This design was run with modified .lib files in place of the original ASAP7 PDK's. Gate delays, capacitances and power were changed (see the excerpt below), so these are not the results of the original ASAP7. The PDK's .lef, .gds and wire RC files are unchanged.

===== config.mk =====
export PLATFORM = asap7
export DESIGN_NAME = i3c_multi_agent_bus
export DESIGN_NICKNAME = d
export VERILOG_FILES = /design/src/rtl/i3c_pkg.sv /design/src/rtl/i3c_bus_line_sync.sv /design/src/rtl/i3c_multi_agent_bus.sv
export SDC_FILE = /design/constraint.sdc
export NUM_CORES = 1
export LEC_CHECK = 0
export BUFFER_PORTS_ARGS = -buffer_cell BUFx3_ASAP7_75t_R
export CELL_PAD_IN_SITES_DETAIL_PLACEMENT = 0
export CELL_PAD_IN_SITES_GLOBAL_PLACEMENT = 2
export CORE_MARGIN = 1.2
export CORE_UTILIZATION = 27
export CORNER = WC
export DETAILED_ROUTE_END_ITERATION = 7
export HOLD_SLACK_MARGIN = 15.0
export PLACE_DENSITY = 0.68
export SYNTH_ARGS = -nofsm -noshare
export SYNTH_HDL_FRONTEND = slang
export SYNTH_SLANG_ARGS = --single-unit
export WC_NLDM_LIB_FILES = /design/modified/asap7sc7p5t_AO_RVT_SS_nldm_211120.lib /design/modified/asap7sc7p5t_INVBUF_RVT_SS_nldm_220122.lib /design/modified/asap7sc7p5t_OA_RVT_SS_nldm_211120.lib /design/modified/asap7sc7p5t_SIMPLE_RVT_SS_nldm_211120.lib /design/modified/asap7sc7p5t_SEQ_RVT_SS_nldm_220123.lib

===== constraint.sdc =====
# times in ps, capacitances in fF
create_clock -name clk_i -period 620 [get_ports clk_i]
set_clock_uncertainty 15 [all_clocks]
set_input_delay 31 -clock clk_i [delete_from_list [all_inputs] [get_ports clk_i]]
set_output_delay 31 -clock clk_i [all_outputs]
set_load 5 [all_outputs]

===== src/rtl/i3c_pkg.sv =====
// ============================================================================
// Module  : i3c_pkg
// Brief   : Shared types for the I3C multi-agent bus model.
// Revision: 1.0 - initial release
// ============================================================================
`default_nettype none

package i3c_pkg;

  typedef enum logic [0:0] {
    FREE = 1'b0,
    BUSY = 1'b1
  } bus_state_e;

endpackage

`default_nettype wire


===== src/rtl/i3c_bus_line_sync.sv =====
// ============================================================================
// Module  : i3c_bus_line_sync
// Brief   : Reset-to-1 synchroniser chain for one bus line, with edge outputs.
// Revision: 1.0 - initial release
// ============================================================================
`default_nettype none

module i3c_bus_line_sync #(
  parameter int unsigned SyncStages = 2
) (
  input  logic clk_i,
  input  logic rst_ni,
  input  logic line_i,
  output logic sync_o,
  output logic rise_o,
  output logic fall_o
);

  logic [SyncStages-1:0] sync_q, sync_d;
  logic                  prev_q;

  always_comb begin
    sync_d    = sync_q;
    sync_d[0] = line_i;
    for (int i = 1; i < int'(SyncStages); i++) begin
      sync_d[i] = sync_q[i-1];
    end
  end

  always_ff @(posedge clk_i or negedge rst_ni) begin
    if (!rst_ni) begin
      sync_q <= '1;
      prev_q <= 1'b1;
    end else begin
      sync_q <= sync_d;
      prev_q <= sync_q[SyncStages-1];
    end
  end

  assign sync_o = sync_q[SyncStages-1];
  assign rise_o = sync_q[SyncStages-1] & ~prev_q;
  assign fall_o = ~sync_q[SyncStages-1] & prev_q;

endmodule

`default_nettype wire


===== src/rtl/i3c_multi_agent_bus.sv =====
// ============================================================================
// Module  : i3c_multi_agent_bus
// Brief   : Open-drain SCL/SDA resolution for N agents plus bus-condition,
//           idle-timing, contention and arbitration-loss monitoring.
// Revision: 1.0 - initial release
// ============================================================================
`default_nettype none

module i3c_multi_agent_bus
  import i3c_pkg::*;
#(
  parameter int unsigned NumAgents    = 2,
  parameter int unsigned SyncStages   = 2,
  parameter int unsigned TimerWidth   = 16,
  parameter int unsigned ContCntWidth = 8
) (
  input  logic                    clk_i,
  input  logic                    rst_ni,
  input  logic [NumAgents-1:0]    agent_scl_i,
  input  logic [NumAgents-1:0]    agent_scl_en_i,
  input  logic [NumAgents-1:0]    agent_sda_i,
  input  logic [NumAgents-1:0]    agent_sda_en_i,
  output logic                    scl_o,
  output logic                    sda_o,
  output logic                    scl_sync_o,
  output logic                    sda_sync_o,
  input  logic [TimerWidth-1:0]   t_buf_i,
  input  logic [TimerWidth-1:0]   t_idle_i,
  output logic                    start_det_o,
  output logic                    rstart_det_o,
  output logic                    stop_det_o,
  output logic                    bus_busy_o,
  output logic                    bus_free_o,
  output logic                    bus_idle_o,
  output logic                    event_contention_o,
  output logic [ContCntWidth-1:0] contention_cnt_o,
  input  logic                    contention_cnt_clr_i,
  output logic [NumAgents-1:0]    arb_lost_o
);

  logic scl_sync, scl_rise, scl_fall;
  logic sda_sync, sda_rise, sda_fall;
  logic scl_held_high, start_cond, stop_cond, contention_raw;

  bus_state_e              state_q, state_d;
  logic                    start_q, start_d, rstart_q, rstart_d, stop_q, stop_d;
  logic [TimerWidth-1:0]   idle_cnt_q, idle_cnt_d;
  logic                    cont_q, cont_d;
  logic [ContCntWidth-1:0] cont_cnt_q, cont_cnt_d;
  logic [NumAgents-1:0]    arb_cond_q, arb_cond_d, arb_q, arb_d;

  // Wired-AND with pull-up: any enabled agent driving 0 wins.
  assign scl_o = ~|(agent_scl_en_i & ~agent_scl_i);
  assign sda_o = ~|(agent_sda_en_i & ~agent_sda_i);

  assign contention_raw =
      (|(agent_scl_en_i & agent_scl_i) & |(agent_scl_en_i & ~agent_scl_i)) |
      (|(agent_sda_en_i & agent_sda_i) & |(agent_sda_en_i & ~agent_sda_i));

  i3c_bus_line_sync #(.SyncStages(SyncStages)) u_scl_sync (
    .clk_i  (clk_i),
    .rst_ni (rst_ni),
    .line_i (scl_o),
    .sync_o (scl_sync),
    .rise_o (scl_rise),
    .fall_o (scl_fall)
  );

  i3c_bus_line_sync #(.SyncStages(SyncStages)) u_sda_sync (
    .clk_i  (clk_i),
    .rst_ni (rst_ni),
    .line_i (sda_o),
    .sync_o (sda_sync),
    .rise_o (sda_rise),
    .fall_o (sda_fall)
  );

  // SCL high now and in the previous cycle (no SCL edge this cycle).
  assign scl_held_high = scl_sync & ~scl_rise & ~scl_fall;
  assign start_cond    = sda_fall & scl_held_high;
  assign stop_cond     = sda_rise & scl_held_high;

  always_comb begin
    state_d  = state_q;
    start_d  = 1'b0;
    rstart_d = 1'b0;
    stop_d   = 1'b0;
    if (start_cond) begin
      start_d  = (state_q == FREE);
      rstart_d = (state_q == BUSY);
      state_d  = BUSY;
    end else if (stop_cond) begin
      stop_d  = 1'b1;
      state_d = FREE;
    end

    idle_cnt_d = idle_cnt_q;
    if ((state_q == BUSY) || !scl_sync || !sda_sync) begin
      idle_cnt_d = '0;
    end else if (!(&idle_cnt_q)) begin
      idle_cnt_d = idle_cnt_q + 1'b1;
    end

    cont_d     = contention_raw;
    cont_cnt_d = cont_cnt_q;
    if (contention_cnt_clr_i) begin
      cont_cnt_d = '0;
    end else if (cont_q && !(&cont_cnt_q)) begin
      cont_cnt_d = cont_cnt_q + 1'b1;
    end

    // Agent expects SDA high (driving 1, or released while clocking) yet SDA is low.
    for (int i = 0; i < int'(NumAgents); i++) begin
      arb_cond_d[i] = ((agent_sda_en_i[i] & agent_sda_i[i]) |
                       (~agent_sda_en_i[i] & agent_scl_en_i[i])) & ~sda_o & scl_o;
    end
    arb_d = arb_cond_d & ~arb_cond_q;
  end

  always_ff @(posedge clk_i or negedge rst_ni) begin
    if (!rst_ni) begin
      state_q    <= FREE;
      start_q    <= 1'b0;
      rstart_q   <= 1'b0;
      stop_q     <= 1'b0;
      idle_cnt_q <= '0;
      cont_q     <= 1'b0;
      cont_cnt_q <= '0;
      arb_cond_q <= '0;
      arb_q      <= '0;
    end else begin
      state_q    <= state_d;
      start_q    <= start_d;
      rstart_q   <= rstart_d;
      stop_q     <= stop_d;
      idle_cnt_q <= idle_cnt_d;
      cont_q     <= cont_d;
      cont_cnt_q <= cont_cnt_d;
      arb_cond_q <= arb_cond_d;
      arb_q      <= arb_d;
    end
  end

  assign scl_sync_o         = scl_sync;
  assign sda_sync_o         = sda_sync;
  assign start_det_o        = start_q;
  assign rstart_det_o       = rstart_q;
  assign stop_det_o         = stop_q;
  assign bus_busy_o         = (state_q == BUSY);
  assign bus_free_o         = (idle_cnt_q >= t_buf_i);
  assign bus_idle_o         = (idle_cnt_q >= t_idle_i);
  assign event_contention_o = cont_q;
  assign contention_cnt_o   = cont_cnt_q;
  assign arb_lost_o         = arb_q;

endmodule

`default_nettype wire


===== asap7_excerpts/config.mk =====
# Some lines of asap7/config.mk
# A value set with ?= is a default, which the design's own settings replace.
export DONT_USE_CELLS          = *x1p*_ASAP7* *xp*_ASAP7*
export DONT_USE_CELLS          += SDF* ICG*
export PLACE_DENSITY ?= 0.60
export MIN_ROUTING_LAYER       ?= M2
export MIN_CLK_ROUTING_LAYER   ?= M4
export MAX_ROUTING_LAYER       ?= M7

===== asap7_excerpts/tech.lef =====
# Some lines of asap7/lef/asap7_tech_1x_201209.lef
LAYER M1
  TYPE ROUTING ;
  DIRECTION VERTICAL ;
  PITCH 0.036 ;
  WIDTH 0.018 ;
END M1
LAYER M2
  TYPE ROUTING ;
  DIRECTION HORIZONTAL ;
  WIDTH 0.018 ;
  PITCH 0.045 0.036 ;
END M2
LAYER M3
  TYPE ROUTING ;
  DIRECTION VERTICAL ;
  PITCH 0.036 ;
  WIDTH 0.018 ;
END M3
LAYER M4
  TYPE ROUTING ;
  DIRECTION HORIZONTAL ;
  PITCH 0.048 ;
  WIDTH 0.024 ;
END M4
LAYER M5
  TYPE ROUTING ;
  DIRECTION VERTICAL ;
  PITCH 0.048 ;
  WIDTH 0.024 ;
END M5
LAYER M6
  TYPE ROUTING ;
  DIRECTION HORIZONTAL ;
  PITCH 0.064 ;
  WIDTH 0.032 ;
END M6
LAYER M7
  TYPE ROUTING ;
  DIRECTION VERTICAL ;
  PITCH 0.064 ;
  WIDTH 0.032 ;
  TYPE ROUTING ;
  DIRECTION VERTICAL ;
END M7
# Some lines of asap7/lef/asap7sc7p5t_28_R_1x_220121a.lef
SITE asap7sc7p5t
  CLASS CORE ;
  SIZE 0.054 BY 0.270 ;
END asap7sc7p5t

===== asap7_excerpts/setRC.tcl =====
# Some lines of asap7/setRC.tcl
# kohm/um and fF/um, for estimates until the routed wires are extracted.
set_layer_rc -layer M2 -resistance 4.62311E-02 -capacitance 1.84542E-01
set_layer_rc -layer M3 -resistance 3.63251E-02 -capacitance 1.53955E-01
set_layer_rc -layer M4 -resistance 2.03083E-02 -capacitance 1.89434E-01
set_layer_rc -layer M5 -resistance 1.93005E-02 -capacitance 1.71593E-01
set_layer_rc -layer M6 -resistance 1.18619E-02 -capacitance 1.76146E-01
set_layer_rc -layer M7 -resistance 1.25311E-02 -capacitance 1.47030E-01
set_wire_rc -signal -resistance 3.23151E-02 -capacitance 1.73323E-01
set_wire_rc -clock -resistance 5.13971E-02 -capacitance 1.44549E-01

===== asap7_excerpts/modified/cells.lib =====
/* Modified .lib (not the original ASAP7 values) */
/* An excerpt, not the whole library; the values are the modified ones that the flow read. It holds,
   for a selection of cell families, the type with the most total area after synthesis of the first
   run. It also covers part of the worst setup path after layout of the first run. Delay tables are
   given for some arcs of that path, cut to the rows and columns near its slews and loads. Of an
   arc's conditions, only those that set its delay on the path are kept. Further tables are
   examples, with their first few index points only. Units and nominal conditions, the same in each
   file, are given once. Other cells, attributes and tables are omitted. */
/* /design/modified/asap7sc7p5t_AO_RVT_SS_nldm_211120.lib (modified) */
library (asap7sc7p5t_AO_RVT_SS_nldm_211120) {
  delay_model : table_lookup;
  capacitive_load_unit (1,ff);
  leakage_power_unit : "1pW";
  time_unit : "1ps";
  voltage_unit : "1V";
  nom_voltage : 0.63;
  lu_table_template (delay_template_7x7_x1) {
    variable_1 : input_net_transition;
    variable_2 : total_output_net_capacitance;
  }
  cell (AO21x1_ASAP7_75t_R) {
    area : 0.08748;
    leakage_power () {
      value : 1132.85;
    }
    pin (Y) {
      direction : output;
      function : "(A1 * A2) + (B)";
      timing () {
        related_pin : "A1";
        timing_sense : positive_unate;
        timing_type : combinational;
        cell_rise (delay_template_7x7_x1) {
          index_1 ("5, 10");
          index_2 ("0.72, 1.44");
          values ( \
            "18.8884, 22.9077", \
            "19.855, 23.8767" \
          );
        }
      }
    }
    pin (A1) {
      direction : input;
      capacitance : 0.375589;
      rise_capacitance : 0.375589;
      fall_capacitance : 0.370154;
    }
    pin (A2) {
      direction : input;
      capacitance : 0.385624;
      rise_capacitance : 0.38545;
      fall_capacitance : 0.385624;
    }
    pin (B) {
      direction : input;
      capacitance : 0.386273;
      rise_capacitance : 0.383499;
      fall_capacitance : 0.386273;
    }
  }
}
/* /design/modified/asap7sc7p5t_INVBUF_RVT_SS_nldm_220122.lib (modified) */
library (asap7sc7p5t_INVBUF_RVT_SS_nldm_211120) {
  lu_table_template (delay_template_7x7_x1) {
    variable_1 : input_net_transition;
    variable_2 : total_output_net_capacitance;
  }
  power_lut_template (power_template_7x7_x1) {
    variable_1 : input_transition_time;
    variable_2 : total_output_net_capacitance;
  }
  cell (BUFx2_ASAP7_75t_R) {
    area : 0.0729;
    leakage_power () {
      value : 1904.76;
    }
    pin (Y) {
      direction : output;
      function : "A";
    }
    pin (A) {
      direction : input;
      capacitance : 0.420395;
      rise_capacitance : 0.420395;
      fall_capacitance : 0.420291;
    }
  }
  cell (BUFx3_ASAP7_75t_R) {
    area : 0.08748;
    pin (Y) {
      direction : output;
      function : "A";
      timing () {
        related_pin : "A";
        timing_sense : positive_unate;
        timing_type : combinational;
        cell_fall (delay_template_7x7_x1) {
          index_1 ("10, 20");
          index_2 ("2.88, 5.76");
          values ( \
            "27.7312, 32.9767", \
            "31.133, 36.3913" \
          );
        }
      }
    }
    pin (A) {
      direction : input;
      capacitance : 0.487797;
      rise_capacitance : 0.487754;
      fall_capacitance : 0.487797;
    }
  }
  cell (INVx1_ASAP7_75t_R) {
    area : 0.04374;
    leakage_power () {
      value : 495.011;
    }
    pin (Y) {
      direction : output;
      function : "!A";
      timing () {
        related_pin : "A";
        timing_sense : negative_unate;
        timing_type : combinational;
        cell_rise (delay_template_7x7_x1) {
          index_1 ("5, 10");
          index_2 ("0.72, 1.44");
          values ( \
            "9.04179, 13.3072", \
            "10.652, 14.9468" \
          );
        }
      }
      internal_power () {
        related_pin : "A";
        rise_power (power_template_7x7_x1) {
          index_1 ("5, 10");
          index_2 ("0.72, 1.44, 2.88");
          values ( \
            "0.0747852, 0.0759396, 0.0767603", \
            "0.0726473, 0.0742929, 0.0752603" \
          );
        }
      }
    }
    pin (A) {
      direction : input;
      capacitance : 0.44565;
      rise_capacitance : 0.44565;
      fall_capacitance : 0.445146;
    }
  }
}
/* /design/modified/asap7sc7p5t_OA_RVT_SS_nldm_211120.lib (modified) */
library (asap7sc7p5t_OA_RVT_SS_nldm_211120) {
  lu_table_template (delay_template_7x7_x1) {
    variable_1 : input_net_transition;
    variable_2 : total_output_net_capacitance;
  }
  cell (OA211x2_ASAP7_75t_R) {
    area : 0.11664;
    pin (Y) {
      direction : output;
      function : "(A1 * B * C) + (A2 * B * C)";
      timing () {
        related_pin : "C";
        timing_sense : positive_unate;
        timing_type : combinational;
        when : "(A1 * A2 * B)";
        cell_fall (delay_template_7x7_x1) {
          index_1 ("5, 10, 20, 40, 80");
          index_2 ("1.44, 2.88");
          values ( \
            "40.9276, 45.6003", \
            "42.098, 46.7465", \
            "44.5893, 49.2454", \
            "50.0822, 54.7122", \
            "61.2244, 65.7961" \
          );
        }
      }
    }
    pin (A1) {
      direction : input;
      capacitance : 0.334863;
      rise_capacitance : 0.33304;
      fall_capacitance : 0.334863;
    }
    pin (A2) {
      direction : input;
      capacitance : 0.356238;
      rise_capacitance : 0.356238;
      fall_capacitance : 0.355905;
    }
    pin (B) {
      direction : input;
      capacitance : 0.270057;
      rise_capacitance : 0.270057;
      fall_capacitance : 0.266352;
    }
    pin (C) {
      direction : input;
      capacitance : 0.277615;
      rise_capacitance : 0.277615;
      fall_capacitance : 0.272519;
    }
  }
  cell (OAI21x1_ASAP7_75t_R) {
    area : 0.11664;
    leakage_power () {
      value : 2386.51;
    }
    pin (Y) {
      direction : output;
      function : "(!A1 * !A2) + (!B)";
    }
    pin (A1) {
      direction : input;
      capacitance : 0.760898;
      rise_capacitance : 0.760898;
      fall_capacitance : 0.753675;
    }
    pin (A2) {
      direction : input;
      capacitance : 0.647032;
      rise_capacitance : 0.647032;
      fall_capacitance : 0.645649;
    }
    pin (B) {
      direction : input;
      capacitance : 0.863994;
      rise_capacitance : 0.863314;
      fall_capacitance : 0.863994;
    }
  }
}
/* /design/modified/asap7sc7p5t_SIMPLE_RVT_SS_nldm_211120.lib (modified) */
library (asap7sc7p5t_SIMPLE_RVT_SS_nldm_211120) {
  lu_table_template (delay_template_7x7_x1) {
    variable_1 : input_net_transition;
    variable_2 : total_output_net_capacitance;
  }
  power_lut_template (power_template_7x7_x1) {
    variable_1 : input_transition_time;
    variable_2 : total_output_net_capacitance;
  }
  cell (AND2x2_ASAP7_75t_R) {
    area : 0.08748;
    leakage_power () {
      value : 2010.03;
    }
    pin (Y) {
      direction : output;
      function : "(A * B)";
      timing () {
        related_pin : "A";
        timing_sense : positive_unate;
        timing_type : combinational;
        cell_rise (delay_template_7x7_x1) {
          index_1 ("5, 10");
          index_2 ("1.44, 2.88, 5.76");
          values ( \
            "19.8321, 23.8087, 30.8126", \
            "20.8315, 24.8061, 31.8149" \
          );
        }
      }
    }
    pin (A) {
      direction : input;
      capacitance : 0.313247;
      rise_capacitance : 0.313247;
      fall_capacitance : 0.306008;
    }
    pin (B) {
      direction : input;
      capacitance : 0.343272;
      rise_capacitance : 0.342922;
      fall_capacitance : 0.343272;
    }
  }
  cell (MAJx2_ASAP7_75t_R) {
    area : 0.13122;
    leakage_power () {
      value : 3659.28;
    }
    pin (Y) {
      direction : output;
      function : "(A * B) + (A * C) + (B * C)";
      timing () {
        related_pin : "A";
        timing_sense : positive_unate;
        timing_type : combinational;
        cell_rise (delay_template_7x7_x1) {
          index_1 ("5, 10");
          index_2 ("1.44, 2.88, 5.76");
          values ( \
            "20.9286, 24.8157, 31.5469", \
            "21.9354, 25.8116, 32.5511" \
          );
        }
      }
    }
    pin (A) {
      direction : input;
      capacitance : 0.405792;
      rise_capacitance : 0.405584;
      fall_capacitance : 0.405792;
    }
    pin (B) {
      direction : input;
      capacitance : 0.763748;
      rise_capacitance : 0.757616;
      fall_capacitance : 0.763748;
    }
    pin (C) {
      direction : input;
      capacitance : 0.644313;
      rise_capacitance : 0.644313;
      fall_capacitance : 0.643067;
    }
  }
  cell (NAND2x1_ASAP7_75t_R) {
    area : 0.08748;
    leakage_power () {
      value : 1172.88;
    }
    pin (Y) {
      direction : output;
      function : "(!A) + (!B)";
      timing () {
        related_pin : "A";
        timing_sense : negative_unate;
        timing_type : combinational;
        cell_rise (delay_template_7x7_x1) {
          index_1 ("5, 10, 20");
          index_2 ("0.72, 1.44, 2.88");
          values ( \
            "12.3789, 16.3041, 23.989", \
            "13.7386, 17.6975, 25.4143", \
            "16.6642, 20.5991, 28.3162" \
          );
        }
      }
    }
    pin (A) {
      direction : input;
      capacitance : 0.832409;
      rise_capacitance : 0.832409;
      fall_capacitance : 0.803178;
    }
    pin (B) {
      direction : input;
      capacitance : 0.832;
      rise_capacitance : 0.831917;
      fall_capacitance : 0.832;
    }
  }
  cell (NOR2x1_ASAP7_75t_R) {
    area : 0.08748;
    leakage_power () {
      value : 1352.53;
    }
    pin (Y) {
      direction : output;
      function : "(!A * !B)";
    }
    pin (A) {
      direction : input;
      capacitance : 0.799174;
      rise_capacitance : 0.776128;
      fall_capacitance : 0.799174;
    }
    pin (B) {
      direction : input;
      capacitance : 0.812306;
      rise_capacitance : 0.812306;
      fall_capacitance : 0.810841;
    }
  }
  cell (NOR3x1_ASAP7_75t_R) {
    area : 0.16038;
    pin (Y) {
      direction : output;
      function : "(!A * !B * !C)";
      timing () {
        related_pin : "C";
        timing_sense : negative_unate;
        timing_type : combinational;
        cell_fall (delay_template_7x7_x1) {
          index_1 ("20, 40");
          index_2 ("0.72, 1.44");
          values ( \
            "23.0288, 27.1827", \
            "31.1461, 35.5222" \
          );
        }
      }
    }
    pin (A) {
      direction : input;
      capacitance : 1.05115;
      rise_capacitance : 1.05115;
      fall_capacitance : 1.04716;
    }
    pin (B) {
      direction : input;
      capacitance : 1.01894;
      rise_capacitance : 0.988388;
      fall_capacitance : 1.01894;
    }
    pin (C) {
      direction : input;
      capacitance : 0.980585;
      rise_capacitance : 0.944052;
      fall_capacitance : 0.980585;
    }
  }
  cell (OR3x1_ASAP7_75t_R) {
    area : 0.08748;
    leakage_power () {
      value : 997.444;
    }
    pin (Y) {
      direction : output;
      function : "(A) + (B) + (C)";
      timing () {
        related_pin : "A";
        timing_sense : positive_unate;
        timing_type : combinational;
        cell_fall (delay_template_7x7_x1) {
          index_1 ("10, 20, 40");
          index_2 ("0.72, 1.44");
          values ( \
            "33.6305, 38.1621", \
            "35.4459, 39.9764", \
            "39.9917, 44.4941" \
          );
        }
      }
      internal_power () {
        related_pin : "C";
        rise_power (power_template_7x7_x1) {
          index_1 ("5, 10");
          index_2 ("0.72, 1.44");
          values ( \
            "0.0456738, 0.0473121", \
            "0.0447609, 0.0463997" \
          );
        }
      }
    }
    pin (A) {
      direction : input;
      capacitance : 0.483278;
      rise_capacitance : 0.483278;
      fall_capacitance : 0.482626;
    }
    pin (B) {
      direction : input;
      capacitance : 0.449595;
      rise_capacitance : 0.443792;
      fall_capacitance : 0.449595;
    }
    pin (C) {
      direction : input;
      capacitance : 0.450053;
      rise_capacitance : 0.442191;
      fall_capacitance : 0.450053;
    }
  }
  cell (TIEHIx1_ASAP7_75t_R) {
    area : 0.04374;
    leakage_power () {
      value : 1.50093;
    }
    pin (H) {
      direction : output;
      function : "1";
    }
  }
  cell (XNOR2x2_ASAP7_75t_R) {
    area : 0.16038;
    leakage_power () {
      value : 3083.16;
    }
    pin (Y) {
      direction : output;
      function : "(A * B) + (!A * !B)";
      timing () {
        related_pin : "A";
        timing_sense : negative_unate;
        timing_type : combinational;
        when : "!B";
        cell_rise (delay_template_7x7_x1) {
          index_1 ("80, 160");
          index_2 ("1.44, 2.88");
          values ( \
            "64.9323, 70.6869", \
            "74.2693, 80.1341" \
          );
        }
      }
    }
    pin (A) {
      direction : input;
      capacitance : 0.775884;
      rise_capacitance : 0.775184;
      fall_capacitance : 0.775884;
    }
    pin (B) {
      direction : input;
      capacitance : 0.73856;
      rise_capacitance : 0.73856;
      fall_capacitance : 0.665337;
    }
  }
}
/* /design/modified/asap7sc7p5t_SEQ_RVT_SS_nldm_220123.lib (modified) */
library (asap7sc7p5t_SEQ_RVT_SS_nldm_220123) {
  lu_table_template (delay_template_7x7) {
    variable_1 : input_net_transition;
    variable_2 : total_output_net_capacitance;
  }
  power_lut_template (passive_power_template_7x1) {
    variable_1 : input_transition_time;
  }
  cell (DFFASRHQNx1_ASAP7_75t_R) {
    area : 0.37908;
    leakage_power () {
      value : 5045.53;
    }
    pin (QN) {
      direction : output;
      function : "IQN";
      timing () {
        related_pin : "CLK";
        timing_sense : non_unate;
        timing_type : rising_edge;
        cell_fall (delay_template_7x7) {
          index_1 ("10, 20, 40, 80");
          index_2 ("2.88, 5.76");
          values ( \
            "116.325, 138.915", \
            "120.376, 142.976", \
            "127.982, 150.566", \
            "140.14, 162.747" \
          );
        }
      }
    }
    pin (CLK) {
      direction : input;
      capacitance : 0.377564;
      rise_capacitance : 0.377564;
      fall_capacitance : 0.377055;
      internal_power () {
        when : "(!D * !RESETN * !SETN * !QN)";
        rise_power (passive_power_template_7x1) {
          index_1 ("5, 10, 20");
          values ( \
            "0.129483, 0.128525, 0.127006" \
          );
        }
      }
    }
    pin (D) {
      direction : input;
      capacitance : 0.459196;
      rise_capacitance : 0.459196;
      fall_capacitance : 0.453873;
    }
    pin (RESETN) {
      direction : input;
      capacitance : 0.612502;
      rise_capacitance : 0.612502;
      fall_capacitance : 0.609927;
    }
    pin (SETN) {
      direction : input;
      capacitance : 0.892977;
      rise_capacitance : 0.892977;
      fall_capacitance : 0.892533;
    }
    ff (IQN,IQNN) {
      clear : "!SETN";
      clocked_on : "CLK";
      next_state : "!D";
      preset : "!RESETN";
    }
  }
}

Results with the modified .lib:
## Yosys cells after proc, flatten, opt, wreduce, memory -nomap -nowiden

Cells that the tools add are included.

- Reductions and logical operators: 16
- Order comparisons: 2
- Divide/modulo/power cells: 0
- Eq/ne operators: 1
- Shift operators: 0
- Multiplexer cells: 10
- Multipliers: 0
- Bitwise gates (word level): 38
- $add $sub $neg: 2

Operators by type and width:

| cell | number |
|---|---|
| >= comparator 16 bit | 2 |
| two-way mux 16 bit | 2 |
| bitwise AND 1 bit | 18 |
| adder 16 x 1 -> 16 bit (second input constant) | 1 |
| two-way mux 8 bit | 2 |
| AND reduction 16 bit | 1 |
| bitwise AND 2 bit | 5 |
| inverter 1 bit | 9 |
| adder 8 x 1 -> 8 bit (second input constant) | 1 |
| AND reduction 8 bit | 1 |
| OR reduction 2 bit | 4 |
| two-way mux 1 bit | 6 |
| inverter 2 bit | 3 |
| zero test 1 bit | 5 |
| nonzero test 2 bit | 2 |
| OR 1 bit | 3 |
| logical OR 1 bit | 2 |
| inequality test 2 bit (second input constant) | 1 |
| logical AND 1 bit | 1 |

- Output and inout bits: 21
- Memories: 0
- Register bits: 39
- Bits of input ports: 43
- Bits in read-only memories: 0
- RAM bits: 0
- Latch bits: 0
- Logic and storage cells: 82

## Longest topological paths before layout

Gate-level depths: netlist of the first run.

- Depth in word-level cells: 8
- Gate-level depth with buffers: 9

## Modules after synthesis

From an unflattened synthesis of the first run, not the netlist that was laid out.

- Cell total of the unflattened synthesis: 280
- Area total of the unflattened synthesis: 38.958 um2

Modules (own cells, without submodules):

| module | times used | cells each | seq. area each (um2) | area each (um2) |
|---|---|---|---|---|
| i3c_multi_agent_bus | 1 | 264 | 12.510 | 35.721 |
| i3c_bus_line_sync | 2 | 8 | 1.137 | 1.618 |

## Least setup slack after synthesis of the first run

OpenSTA, ideal clock, no wires.

- Path type: register to register
- From: register idle_cnt_q[0]
- To: register idle_cnt_q[14]
- Setup slack: 197.6 ps
- Required time: 593.6 ps
- Path buffers: 2
- Stages on the path, launching flop included: 8
- Data arrival time: 396.0 ps
- Clock period less this slack: 422.4 ps
- Cell sequence: DFFASRHQNx1 > OR4x1 > OR4x1 > BUFx6f > OR3x2 > OR4x1 > AND3x1 > BUFx6f

- Longest elaborated chain between the ends: 3
- Elaborated cells on any way between the ends: 5

Ends and longest elaborated chain:

| what | RTL line | text |
|---|---|---|
| start, declared | i3c_multi_agent_bus.sv:47 | `logic [TimerWidth-1:0] idle_cnt_q, idle_cnt_d;` |
| start signal, assigned | i3c_multi_agent_bus.sv:136 | `idle_cnt_q <= idle_cnt_d;` |
| adder 16 x 1 -> 16 bit | i3c_multi_agent_bus.sv:101 | `idle_cnt_d = idle_cnt_q + 1'b1;` |
| two-way mux 16 bit | i3c_multi_agent_bus.sv:100 | `end else if (!(&idle_cnt_q)) begin` |
| two-way mux 16 bit | i3c_multi_agent_bus.sv:98 | `if ((state_q == BUSY) \|\| !scl_sync \|\| !sda_sync) begin` |

Parallel ways exist; a longest one is shown, timed or not. The select of a mux whose other input is x is not followed.
A chain may end at the register's enable or synchronous reset.

## Final worst setup path of the first run

- From: register idle_cnt_q[14]
- To: output bus_free_o

- Longest elaborated chain between the ends: 1

Ends and longest elaborated chain:

| what | RTL line | text |
|---|---|---|
| >= comparator 16 bit | i3c_multi_agent_bus.sv:150 | `assign bus_free_o = (idle_cnt_q >= t_buf_i);` |
| end, declared | i3c_multi_agent_bus.sv:33 | `output logic bus_free_o,` |

No other way between the ends.

## Use of the excerpt's cells after synthesis of the first run

Instances and area:

| library cell | number | area (um2) |
|---|---|---|
| DFFASRHQNx1 | 39 | 14.784 |
| INVx1 | 39 | 1.706 |
| OR3x1 | 17 | 1.487 |
| BUFx2 | 20 | 1.458 |
| AND2x2 | 15 | 1.312 |
| XNOR2x2 | 8 | 1.283 |
| AO21x1 | 12 | 1.050 |
| NOR2x1 | 12 | 1.050 |
| OAI21x1 | 9 | 1.050 |
| OA211x2 | 8 | 0.933 |
| NAND2x1 | 7 | 0.612 |
| MAJx2 | 4 | 0.525 |
| BUFx3 | 4 | 0.350 |
| NOR3x1 | 1 | 0.160 |
| TIEHIx1 | 1 | 0.044 |
| types not in the excerpt (26) | 91 | 11.474 |
| all cells | 287 | 39.279 |

## Cell delays on the worst setup path of the routed design of the first run

With extracted wires. A load is pins plus wire; the timer also models wire resistance, so a delay can differ from the table's value at that load.

- Path type: register to output
- Launch clock arrival: 71.5 ps

Arcs:

| library cell | arc | transitions | input wire delay (ps) | slew at the input (ps) | output load (fF) | cell delay (ps) |
|---|---|---|---|---|---|---|
| DFFASRHQNx1 | CLK -> QN | rise -> fall | 0.0 | 29.6 | 5.46 | 144.0 |
| XNOR2x2 | A -> Y | fall -> rise | 0.4 | 95.3 | 1.52 | 67.0 |
| NOR3x1 | C -> Y | rise -> fall | 0.1 | 24.7 | 1.13 | 27.3 |
| OA211x2 | C -> Y | fall -> fall | 0.1 | 29.4 | 1.66 | 47.8 |
| OR3x1 | A -> Y | fall -> fall | 0.1 | 18.7 | 0.37 | 33.0 |
| OA211x2 | C -> Y | fall -> fall | 0.0 | 12.4 | 0.59 | 39.9 |
| BUFx3 | A -> Y | fall -> fall | 0.0 | 14.8 | 5.31 | 33.5 |

- Data arrival time: 465.5 ps
- Required time: 574.0 ps
- Setup slack: 108.5 ps

Results with the modified .lib:
==> results of run 1 <==
==> final timing paths <==
kind / startpoint / to / slack, ps
max: idle_cnt_q[14] / bus_free_o / 109
min: rst_ni / idle_cnt_q[2] / 13
max reg2reg: idle_cnt_q[13] / idle_cnt_q[2] / 170
min reg2reg: u_sda_sync.sync_q[0] / u_sda_sync.sync_q[1] / 51
max in group asynchronous: rst_ni / u_scl_sync.sync_q[0] / 445
min in group clk_i: contention_cnt_clr_i / contention_cnt_o[7] / 17
==> cell type report <==
cell class | count | area (um^2) | share of cell area (%)
multi-input combinational | 176 | 19.8 | 40.6
sequential | 39 | 14.8 | 30.4
timing repair buffer | 90 | 7.48 | 15.4
tap | 88 | 2.57 | 5.27
inverter | 39 | 1.71 | 3.50
tie | 39 | 1.71 | 3.50
clock buffer | 6 | 0.627 | 1.29
clock inverter | 1 | 0.0729 | 0.150
==> power by group through the flow <==
stage	combinational (mW)	clock, mW	sequential (mW)
finish	0.0224	0.0271	0.0257
global placement	0.0207	0	0.0263
detailed placement	0.0206	0	0.0263
global route	0.0240	0.0304	0.0259
CTS	0.0226	0.0286	0.0257
floorplan	0.0124	0	0.0260
==> critical path: cells and delay by family, from the launching register on <==
family                 cells  cell delay [ps]
XOR/XNOR                   1               67
AND/OR/NAND/NOR            2               60
buffers and inverters      1               33
flip-flops                 1              144
AO/OA/AOI/OAI              2               88
==> per-layer routing <==
layer  routed length [um]  GRT usage [%]  vias up
M3                    380           9.41      104
M6                      0              0        0
M5                     26           1.55        0
M4                     53           1.71       24
M2                    330           10.3     1573
M1                      -              -     1134
M7                      0              0        -
==> registers in the layout, summed over array words and instances (netlist names), 2 cells and up <==
register,cells
idle_cnt_q,16
contention_cnt_o,8
arb_cond_q,2
arb_lost_o,2
u_scl_sync.sync_q,2
u_sda_sync.sync_q,2
==> synth_stat cells (3+ instances only) <==
cell type / n / area share (%)
AO22x1: 3 / 1.0
OR3x1: 17 / 3.8
AO21x1: 12 / 2.7
OR4x1: 7 / 1.8
BUFx2: 20 / 3.7
OR2x2: 9 / 2.0
NOR2x1: 12 / 2.7
AND2x2: 15 / 3.3
AND3x1: 15 / 3.3
BUFx3: 4 / 0.89
INVx1: 39 / 4.3
AND4x1: 3 / 0.78
XNOR2x2: 8 / 3.3
XOR2x2: 4 / 1.6
DFFASRHQNx1: 39 / 38
AOI21x1: 5 / 1.5
AO221x2: 3 / 1.2
OA211x2: 8 / 2.4
NAND2x1: 7 / 1.6
OA21x2: 3 / 0.78
OA22x2: 6 / 2.2
OAI21x1: 9 / 2.7
OR5x1: 5 / 1.5
MAJx2: 4 / 1.3
BUFx6f: 8 / 3.0
==> layout by cell type (no fill, tap or decap), types with 4 or more instances in the layout <==
master / count
BUFx3: 63
INVx1: 39
DFFASRHQNx1: 39
TIEHIx1: 39
BUFx2: 27
OR3x1: 17
AND2x2: 15
AND3x1: 15
AO21x1: 12
NOR2x1: 12
OR2x2: 9
OAI21x1: 9
XNOR2x2: 8
OA211x2: 8
NAND2x1: 7
OR4x1: 7
OA22x2: 6
AOI21x1: 5
OR5x1: 5
BUFx4: 5
XOR2x2: 4
MAJx2: 4
==> stage by stage <==
step                      hold WS [ps]  setup WS (ps)
final                             13.1            109
after CTS                         15.5            103
after detailed placement          29.1            170
after floorplan                  -31.1            198
after global routing              16.6           88.5
after global placement            28.6            176
==> logic make-up after synthesis <==
group | Yosys count | share of synthesized area (%)
AOI/OAI and AO/OA | 61 | 19.8
adders and majority gates | 4 | 1.34
other | 1 | 0.111
DFF | 39 | 37.6
xor gates and xnor gates | 13 | 5.35
and+or+nand+nor | 98 | 23.9
buffers and inverters | 71 | 11.9
==> what timing repair did <==
item,CTS,global route
hold endpoints to repair,54,0
gates resized for setup,0,0
hold buffers,27,0
==> summary.txt, run 1 <==
Status
  – Status: completed

Power and ir drop
  – Net Sw Frac: 41.3%
  – Power Dens Cells: 1540 nW/um^2
  – Clock Power Share: 36.1%
  – VDD IR-drop max: 0.629 mV
  – Net Switching: 31.1 uW
  – Sequential cell fraction of total power: 34.2%
  – Pleak: 540 nW
  – Final Power: 75.2 uW
  – Int Power: 43.6 uW
  – Power share of the combinational group: 29.7%

Global route
  – GRT overflow: 0
  – Vias in the first global route: 2680
  – Total Routing Usage GR: 4.71%
  – First-pass GRT wire length: 1280 um
  – Largest net degree at the start of global routing: 40

Logic synthesis
  – Post-Syn Area per Cell: 0.137 um^2
  – Post-synth ARST share: 100%
  – Yosys warning count: 1
  – Sequential element share of the synthesized area: 37.6%
  – Synth Register Bits: 39
  – Cell Area, Synth: 39.3 um^2
  – Cell variety after synth: 41
  – Main flop type after synthesis: DFFASRHQNx1
  – Mapped Cells: 287

STA
  – # setup viols final: 0
  – Final hold viol count: 0
  – Setup TNS: 0 ps
  – Worst slew pin tran: 250 ps
  – Max frequency: 1960 MHz
  – Slew Limit Fails: 0
  – Min Tclk post-route: 511 ps
  – Worst rel slew slack: 22.0%
  – RSZ-0062 raised after global routing: no
  – Tcrit/Tclk final: 82.5%

Floorplan
  – Std cell rows: 44
  – I/O Pins: 64
  – Die W: 14.5 um
  – Die ar.: 209 um^2
  – Die Span Y: 14.5 um
  – Initial core utilization: 27.6%
  – Core area: 142 um^2

Critical path
  – CP cell instances: XNOR2x2, NOR3x1, OA211x2, OR3x1, OA211x2, BUFx3
  – Worst-path maximum fanout: 8
  – CP peak stage delay: 144 ps
  – Most frequent CP cell: OA211x2
  – Startpoint types: flip-flop
  – Worst Path Arrival: 465 ps
  – Critical path endpoint category: output pin
  – CP Data Required Time: 574 ps
  – Setup CP Type: reg -> out
  – Worst Reg-to-Reg Cells: 5
  – Worst path slowest cell: DFFASRHQNx1

Finish
  – Share of post-route cells with drive strength above 1: 42.8%
  – FILL cells: 734
  – Non-Filler Instances: 478
  – Nets: 433
  – Design Area, Final: 48.7 um^2
  – Core Util, Final: 34.2%
  – ANT cells: 0
  – Synthesis-to-layout area growth: 24.0%

Routing
  – DRC Markers: 0
  – Via Count: 2835
  – DR vias/cell: 5.93
  – 1st-iter DRT viols: 86
  – Drt first pass iters: 3
  – DRT antenna net count: 0
  – Routed length per instance: 1.65 um
  – DRT Wirelength: 791 um

Placement
  – RePlAce Congestion: 0.507
  – Dpl hpwl: 607 um
  – Post-Place Cells: 444
  – Dpl cell area: 46.0 um^2
  – Port buffer count: 63

Flow run
  – Max cap viols: 0

CTS
  – CTS tree: built
  – Maximum clock path buffer count: 2
  – Worst-Skew Late Latency: 71 ps
  – CTS HTree Levels: 2
  – Clock-pin slew on the worst setup and hold paths: 30 ps
  – CTS root buffer: BUFx4
  – Post-CTS setup buffer count: 0
  – Cts bufs inserted: 5
  – CTS sink count: 39

Hold path
  – HP Class: in -> async
Note: power is estimated with default switching activity, not from simulation.
==> run 2, diff against run 1 <==
Settings changed: ABC_AREA set to 1.
Clock period 620 ps to 530 ps, I/O delays scaled along.
Results with the modified .lib:
==> run 2 against run 1 <==
First-iteration DRC count grew 3.5%. Critical path type unchanged. Power rose by 33%. Critical path depth is the same.
==> summary.txt, run 2 <==
Status
  – Status: completed

Floorplan
  – Initial core utilization: 27.9% (+0.30 points)
  – Die W: 14.9 um (+2.9%)
  – Die Span Y: 14.9 um (+2.9%)
  – I/O Pins: 64 (unchanged)
  – Core area: 151 um^2 (+6.0%)
  – Die ar.: 222 um^2 (+5.9%)
  – Std cell rows: 45 (+2.3%)

Finish
  – Largest Register: idle_cnt_q
  – Non-Filler Instances: 538 (+13%)
  – ANT cells: 0 (unchanged)
  – Commonest cells after routing, fill and taps aside: BUFx3, INVx1, DFFASRHQNx1, TIEHIx1, OAI21x1
  – Core Util, Final: 35.4% (+1.2 points)
  – Design Area, Final: 53.4 um^2 (+9.6%)
  – Max reg flops: 16 (unchanged)
  – Share of post-route cells with drive strength above 1: 38.6% (-4.2 points)
  – Synthesis-to-layout area growth: 26.9%
  – Nets: 490 (+13%)
  – Commonest non-fill, non-tap cell in the layout: BUFx3

Routing
  – M3 wire len: 381 um (+0.26%)
  – DRC Markers: 0 (unchanged)
  – DRT antenna net count: 0 (unchanged)
  – Via Count: 3055 (+7.8%)
  – DRT Wirelength: 804 um (+1.6%)
  – Routed length per instance: 1.49 um (-9.7%)
  – DR vias/cell: 5.68 (-4.3%)
  – M2 WL: 338 um (+2.4%)
  – 1st-iter DRT viols: 89 (+3.5%)
  – Drt first pass iters: 3 (unchanged)
  – WL M4: 65 um (+23%)

Global route
  – Largest net degree at the start of global routing: 40 (unchanged)
  – Total Routing Usage GR: 4.55% (-0.16 points)
  – First-pass GRT wire length: 1350 um (+5.2%)
  – GR Layer Usage M4: 1.98% (+0.27 points)
  – Vias in the first global route: 2970 (+11%)
  – M2 Track Usage GR: 9.89% (-0.37 points)
  – GRT overflow: 0 (unchanged)
  – Busiest grt layer: M2
  – Grt M3 use: 9.08% (-0.33 points)

Placement
  – RePlAce Congestion: 0.505 (-0.30%)
  – Dpl cell area: 50.0 um^2 (+8.5%)
  – Dpl hpwl: 637 um (+4.9%)
  – Dpl ws: 121 ps (-49.8 ps)
  – Post-Place Cells: 497 (+12%)
  – Port buffer count: 63 (unchanged)

Logic synthesis
  – Cell Area, Synth: 42.1 um^2 (+7.1%)
  – Post-synth ARST share: 100% (unchanged)
  – Leading area contributor after synthesis: DFFASRHQNx1
  – Count leader, synth: INVx1
  – Sequential element share of the synthesized area: 35.1% (-2.5 points)
  – Yosys warning count: 1 (unchanged)
  – Yosys top cell area share: 35.1% (-2.5 points)
  – Synth Register Bits: 39 (unchanged)
  – Largest cells by area after synthesis: DFFASRHQNx1, OAI21x1, INVx1
  – Post-synth top cells: INVx1, DFFASRHQNx1, OAI21x1
  – Main flop type after synthesis: DFFASRHQNx1
  – Cell variety after synth: 32 (-22%)
  – Mapped Cells: 323 (+13%)
  – Post-Syn Area per Cell: 0.130 um^2 (-4.8%)

CTS
  – CTS root buffer: BUFx4
  – Clock-pin slew on the worst setup and hold paths: 32 ps (+2 ps)
  – Worst-Skew Late Latency: 73 ps (about the same)
  – Cts bufs inserted: 5 (unchanged)
  – Maximum clock path buffer count: 2 (unchanged)
  – CTS HTree Levels: 2 (unchanged)
  – Post-cts gate resize count: 0 (unchanged)
  – CTS sink count: 39 (unchanged)
  – CTS tree: built

Critical path
  – Startpoint types: flip-flop
  – Crit. Startpoint: idle_cnt_q[13]
  – Critical path endpoint category: output pin
  – R2r setup slk: 120 ps (-50 ps)
  – RR Endpoint: idle_cnt_q[8]
  – Worst Path Arrival: 404 ps (-61 ps)
  – Worst path slowest cell: DFFASRHQNx1
  – CP cell instances: XOR2x2, OA21x2, AND3x1, NAND2x1, OAI21x1, BUFx3
  – Reg2reg start: idle_cnt_q[4]
  – Worst-path maximum fanout: 7 (-1)
  – CP Data Required Time: 489 ps (-85 ps)
  – Worst Reg-to-Reg Cells: 6 (+1)
  – Setup CP Type: reg -> out
  – CP peak stage delay: 143 ps (about the same)

STA
  – Max frequency: 2240 MHz
  – Worst slew pin tran: 238 ps (-11.6 ps)
  – Slew Limit Fails: 0 (unchanged)
  – Worst rel slew slack: 25.6% (+3.6 points)
  – # setup viols final: 0 (unchanged)
  – Setup TNS: 0 ps (unchanged)
  – Min Tclk post-route: 446 ps
  – Final hold viol count: 0 (unchanged)
  – Post-route worst setup slack: 84.5 ps (-24.0 ps)
  – Tcrit/Tclk final: 84.1%
  – RSZ-0062 raised after global routing: no
  – Minimum hold slack: 25.1 ps (+12.0 ps)

Power and ir drop
  – Power Dens Cells: 1870 nW/um^2 (+21%)
  – VDD IR-drop max: 0.688 mV (+9.4%)
  – Pleak: 630 nW (+17%)
  – Final Power: 100 uW (+33%)

Flow run
  – Max cap viols: 0 (unchanged)

Hold path
  – HP Class: in -> async
run 2: changes by cell type after synthesis, moves of 7 or more:
cell / delta
OR4x1: -7
AND2x2: +7
OA211x2: -8
OAI21x1: +28
OR3x1: -11
NAND2x1: +19
BUFx2: -10
INVx1: +13
run 2: how the worst max path moves through the flow:
stage                          end  slack [ps]  cells after the start
finish                  bus_idle_o          84                      6
global placement     idle_cnt_q[8]         124                      6
floorplan           idle_cnt_q[10]         135                      9
detailed placement   idle_cnt_q[8]         121                      6
global route            bus_free_o          65                      7
CTS                     bus_idle_o          81                      6
run 2: layer usage:
layer / share of wire [%] / up-vias
M7: 0 / -
M3: 47 / 121
M1: - / 1248
M5: 2.2 / 0
M6: 0 / 0
M2: 42 / 1667
M4: 8.1 / 19
run 2: power by group:
group / internal [mW] / switching (mW)
combinational: 0.0136 / 0.0195
clock: 0.0130 / 0.0219
sequential: 0.0288 / 0.00252
total: 0.0554 / 0.0439
run 2: layout make-up:
class | count | area [um^2]
timing repair buffer | 96 | 7.92
tie | 39 | 1.71
multi-input combinational | 213 | 23.0
inverter | 53 | 2.35
fill | 776 | 97.5
sequential | 39 | 14.8
clock inverter | 2 | 0.408
tap | 90 | 2.62
clock buffer | 6 | 0.627
run 2: kinds of logic (layout without fill, tap and decap cells):
logic type | Yosys count | after routing | synth area share (%)
flops | 39 | 39 | 35.1
compound gates | 80 | 80 | 22.1
xor+xnor | 14 | 14 | 5.34
simple gates | 112 | 112 | 25.0
other cells | 1 | 39 | 0.104
fa+ha+maj | 7 | 7 | 2.18
buf+inv | 70 | 157 | 10.2
run 2: critical path, delay by kind of cell (launching register included):
family	cells	cell delay, ps
AOI/OAI and AO/OA	2	35
DFF	1	143
xor gates and xnor gates	1	76
and+or+nand+nor	2	43
buffers and inverters	1	32
run 2: repair_timing:
action	in CTS	in global routing
setup buffers	0	0
hold endpoints to repair	54	0
hold buffers	33	0
==> run 3, diff against run 2 <==
Clock period 530 ps to 460 ps, I/O delays scaled along.
Results with the modified .lib:
==> run 3 against run 2 <==
Sequential share of layout area shrank 0.30 points. Worst setup slack worse by 63 ps. Combinational power increased by 18%. Global-route usage rose by 0.096 points. Flip-flop and latch count stayed put.
==> summary.txt, run 3 (synthesis gave the netlist of run 2 again) <==
Global route
  – Largest net degree at the start of global routing: 40 (unchanged)
  – GRT overflow: 0 (unchanged)
  – First-pass GRT wire length: 1380 um (+2.4%)
  – Total Routing Usage GR: 4.64% (+0.096 points)
  – Vias in the first global route: 3037 (+2.3%)

Placement
  – Port buffer count: 63 (unchanged)
  – RePlAce Congestion: 0.517 (+2.4%)
  – Dpl hpwl: 638 um (+0.28%)

CTS
  – Worst-Skew Late Latency: 72 ps (about the same)
  – CTS sink count: 39 (unchanged)
  – CTS root buffer: BUFx4
  – CTS tree: built
  – Post-cts gate resize count: 0 (unchanged)
  – Maximum clock path buffer count: 2 (unchanged)
  – CTS HTree Levels: 2 (unchanged)
  – Cts bufs inserted: 5 (unchanged)
  – Clock-pin slew on the worst setup and hold paths: 31 ps (about the same)

Hold path
  – HP Class: in -> async

Critical path
  – CP cell instances: XOR2x2, OA21x2, AND3x1, NAND2x1, OAI21x1, BUFx3
  – Worst Path Arrival: 401 ps (-3 ps)
  – Critical path endpoint category: output pin
  – Setup CP Type: reg -> out
  – CP Data Required Time: 422 ps (-67 ps)
  – CP delay by family, top: flip-flops
  – Worst path slowest cell: DFFASRHQNx1
  – CP peak stage delay: 143 ps (about the same)
  – Worst-path maximum fanout: 7 (unchanged)
  – WP buf/inv: 1 (unchanged)
  – Startpoint types: flip-flop

STA
  – Setup TNS: 0 ps (unchanged)
  – RSZ-0062 raised after global routing: no
  – Max frequency: 2280 MHz
  – # setup viols final: 0 (unchanged)
  – Slew Limit Fails: 0 (unchanged)
  – Final hold viol count: 0 (unchanged)
  – Tcrit/Tclk final: 95.4%
  – Worst slew pin tran: 232 ps (-6.01 ps)
  – Worst rel slew slack: 27.5% (+1.9 points)
  – Min Tclk post-route: 439 ps

Floorplan
  – Std cell rows: 45 (unchanged)
  – Die W: 14.9 um (unchanged)
  – I/O Pins: 64 (unchanged)
  – Die Span Y: 14.9 um (unchanged)
  – Initial core utilization: 27.9% (unchanged)
  – Core area: 151 um^2 (unchanged)
  – Die ar.: 222 um^2 (unchanged)

Finish
  – Synthesis-to-layout area growth: 28.3%
  – Largest Register: idle_cnt_q
  – Nets: 501 (+2.2%)
  – Max reg flops: 16 (unchanged)
  – ANT cells: 0 (unchanged)
  – Share of post-route cells with drive strength above 1: 40.0% (+1.3 points)
  – Commonest cells after routing, fill and taps aside: BUFx3, INVx1, DFFASRHQNx1, TIEHIx1, OAI21x1
  – Commonest non-fill, non-tap cell in the layout: BUFx3
  – Core Util, Final: 35.8% (+0.39 points)

Flow run
  – Max cap viols: 0 (unchanged)

Routing
  – DRC Markers: 0 (unchanged)
  – DR vias/cell: 5.63 (-0.83%)
  – 1st-iter DRT viols: 96 (+7.9%)
  – DRT antenna net count: 0 (unchanged)
  – Via Count: 3086 (+1.0%)
  – Routed length per instance: 1.49 um (-0.48%)
  – DRT Wirelength: 815 um (+1.4%)
  – Drt first pass iters: 2 (-1)

Power and ir drop
  – Pleak: 650 nW (+3.1%)
  – VDD IR-drop max: 0.830 mV (+21%)
  – Power Dens Cells: 2060 nW/um^2 (+10%)

Status
  – Status: completed
==> run 3: changes by cell type in the layout (fill, tap and decap cells not counted) <==
cell | before | now
BUFx3 | 63 | 72
BUFx2 | 33 | 35
BUFx4f | 1 | 0
CKINVDCx5p33 | 1 | 0
INVx3 | 1 | 2
INVx4 | 1 | 0
INVx5 | 0 | 1
==> run 3: layout make-up <==
cell class              count  area, um^2
clock buffers               5       0.510
flip-flops and latches     39        14.8
fillers                   775        96.9
multi-input cells         213        23.0
repair buffers            107        8.85
tie cells                  39        1.71
clock inverters             2       0.175
inverters                  53        2.35
well taps                  90        2.62
==> run 3: worst register-to-register path, stage delays in order (launching register included) <==
cell         delay [ps]
DFFASRHQNx1         141
NOR2x2               31
AND4x1               61
NAND2x2              20
OR2x2                56
NAND2x1              29
==> run 3: what timing repair did <==
item | 4_1_cts | 5_1_grt
setup buffers | 0 | 0
hold endpoints to repair | 54 | 0
hold buffers | 35 | 0
==> run 3: path summary, 6_finish.rpt <==
path | to | from | slack [ps] | cells after the start
max | bus_idle_o | idle_cnt_q[13] | 21 | 6
min | contention_cnt_o[6] | rst_ni | 11 | 3
max reg2reg | idle_cnt_q[8] | idle_cnt_q[8] | 80 | 5
min reg2reg | u_scl_sync.sync_q[1] | u_scl_sync.sync_q[0] | 55 | 1
max in group asynchronous | u_sda_sync.prev_q | rst_ni | 309 | 3
min in group clk_i | event_contention_o | agent_sda_i[1] | 19 | 6
==> run 3: layer usage <==
metal  track usage (%)  vias to the layer above  wire length [um]
M7                   0                        -                 0
M6                   0                        0                 0
M5                1.19                        0                20
M4                1.97                       18                68
M3                8.89                      122               374
M2                10.6                     1677               351
M1                   -                     1269                 -
==> run 3: metrics by stage <==
step	power, mW	area [um^2]	cells	hold slack (ps)	setup slack, ps
after floorplan	0.0603	43.7	361	-39.1	65.2
after global placement	0.0733	50.7	506	29.0	82.7
after detailed placement	0.0734	50.7	506	29.1	77.4
after CTS	0.113	54.0	548	15.6	16.6
after global routing	0.118	54.0	548	18.3	6.90
final	0.111	54.0	548	11.2	21.4
==> run 3: power by group <==
part           switching, mW  internal, mW  total [mW]
registers            0.00252        0.0332      0.0358
logic                 0.0230        0.0162      0.0397
clock network         0.0234        0.0125      0.0359
total                 0.0489        0.0618       0.111
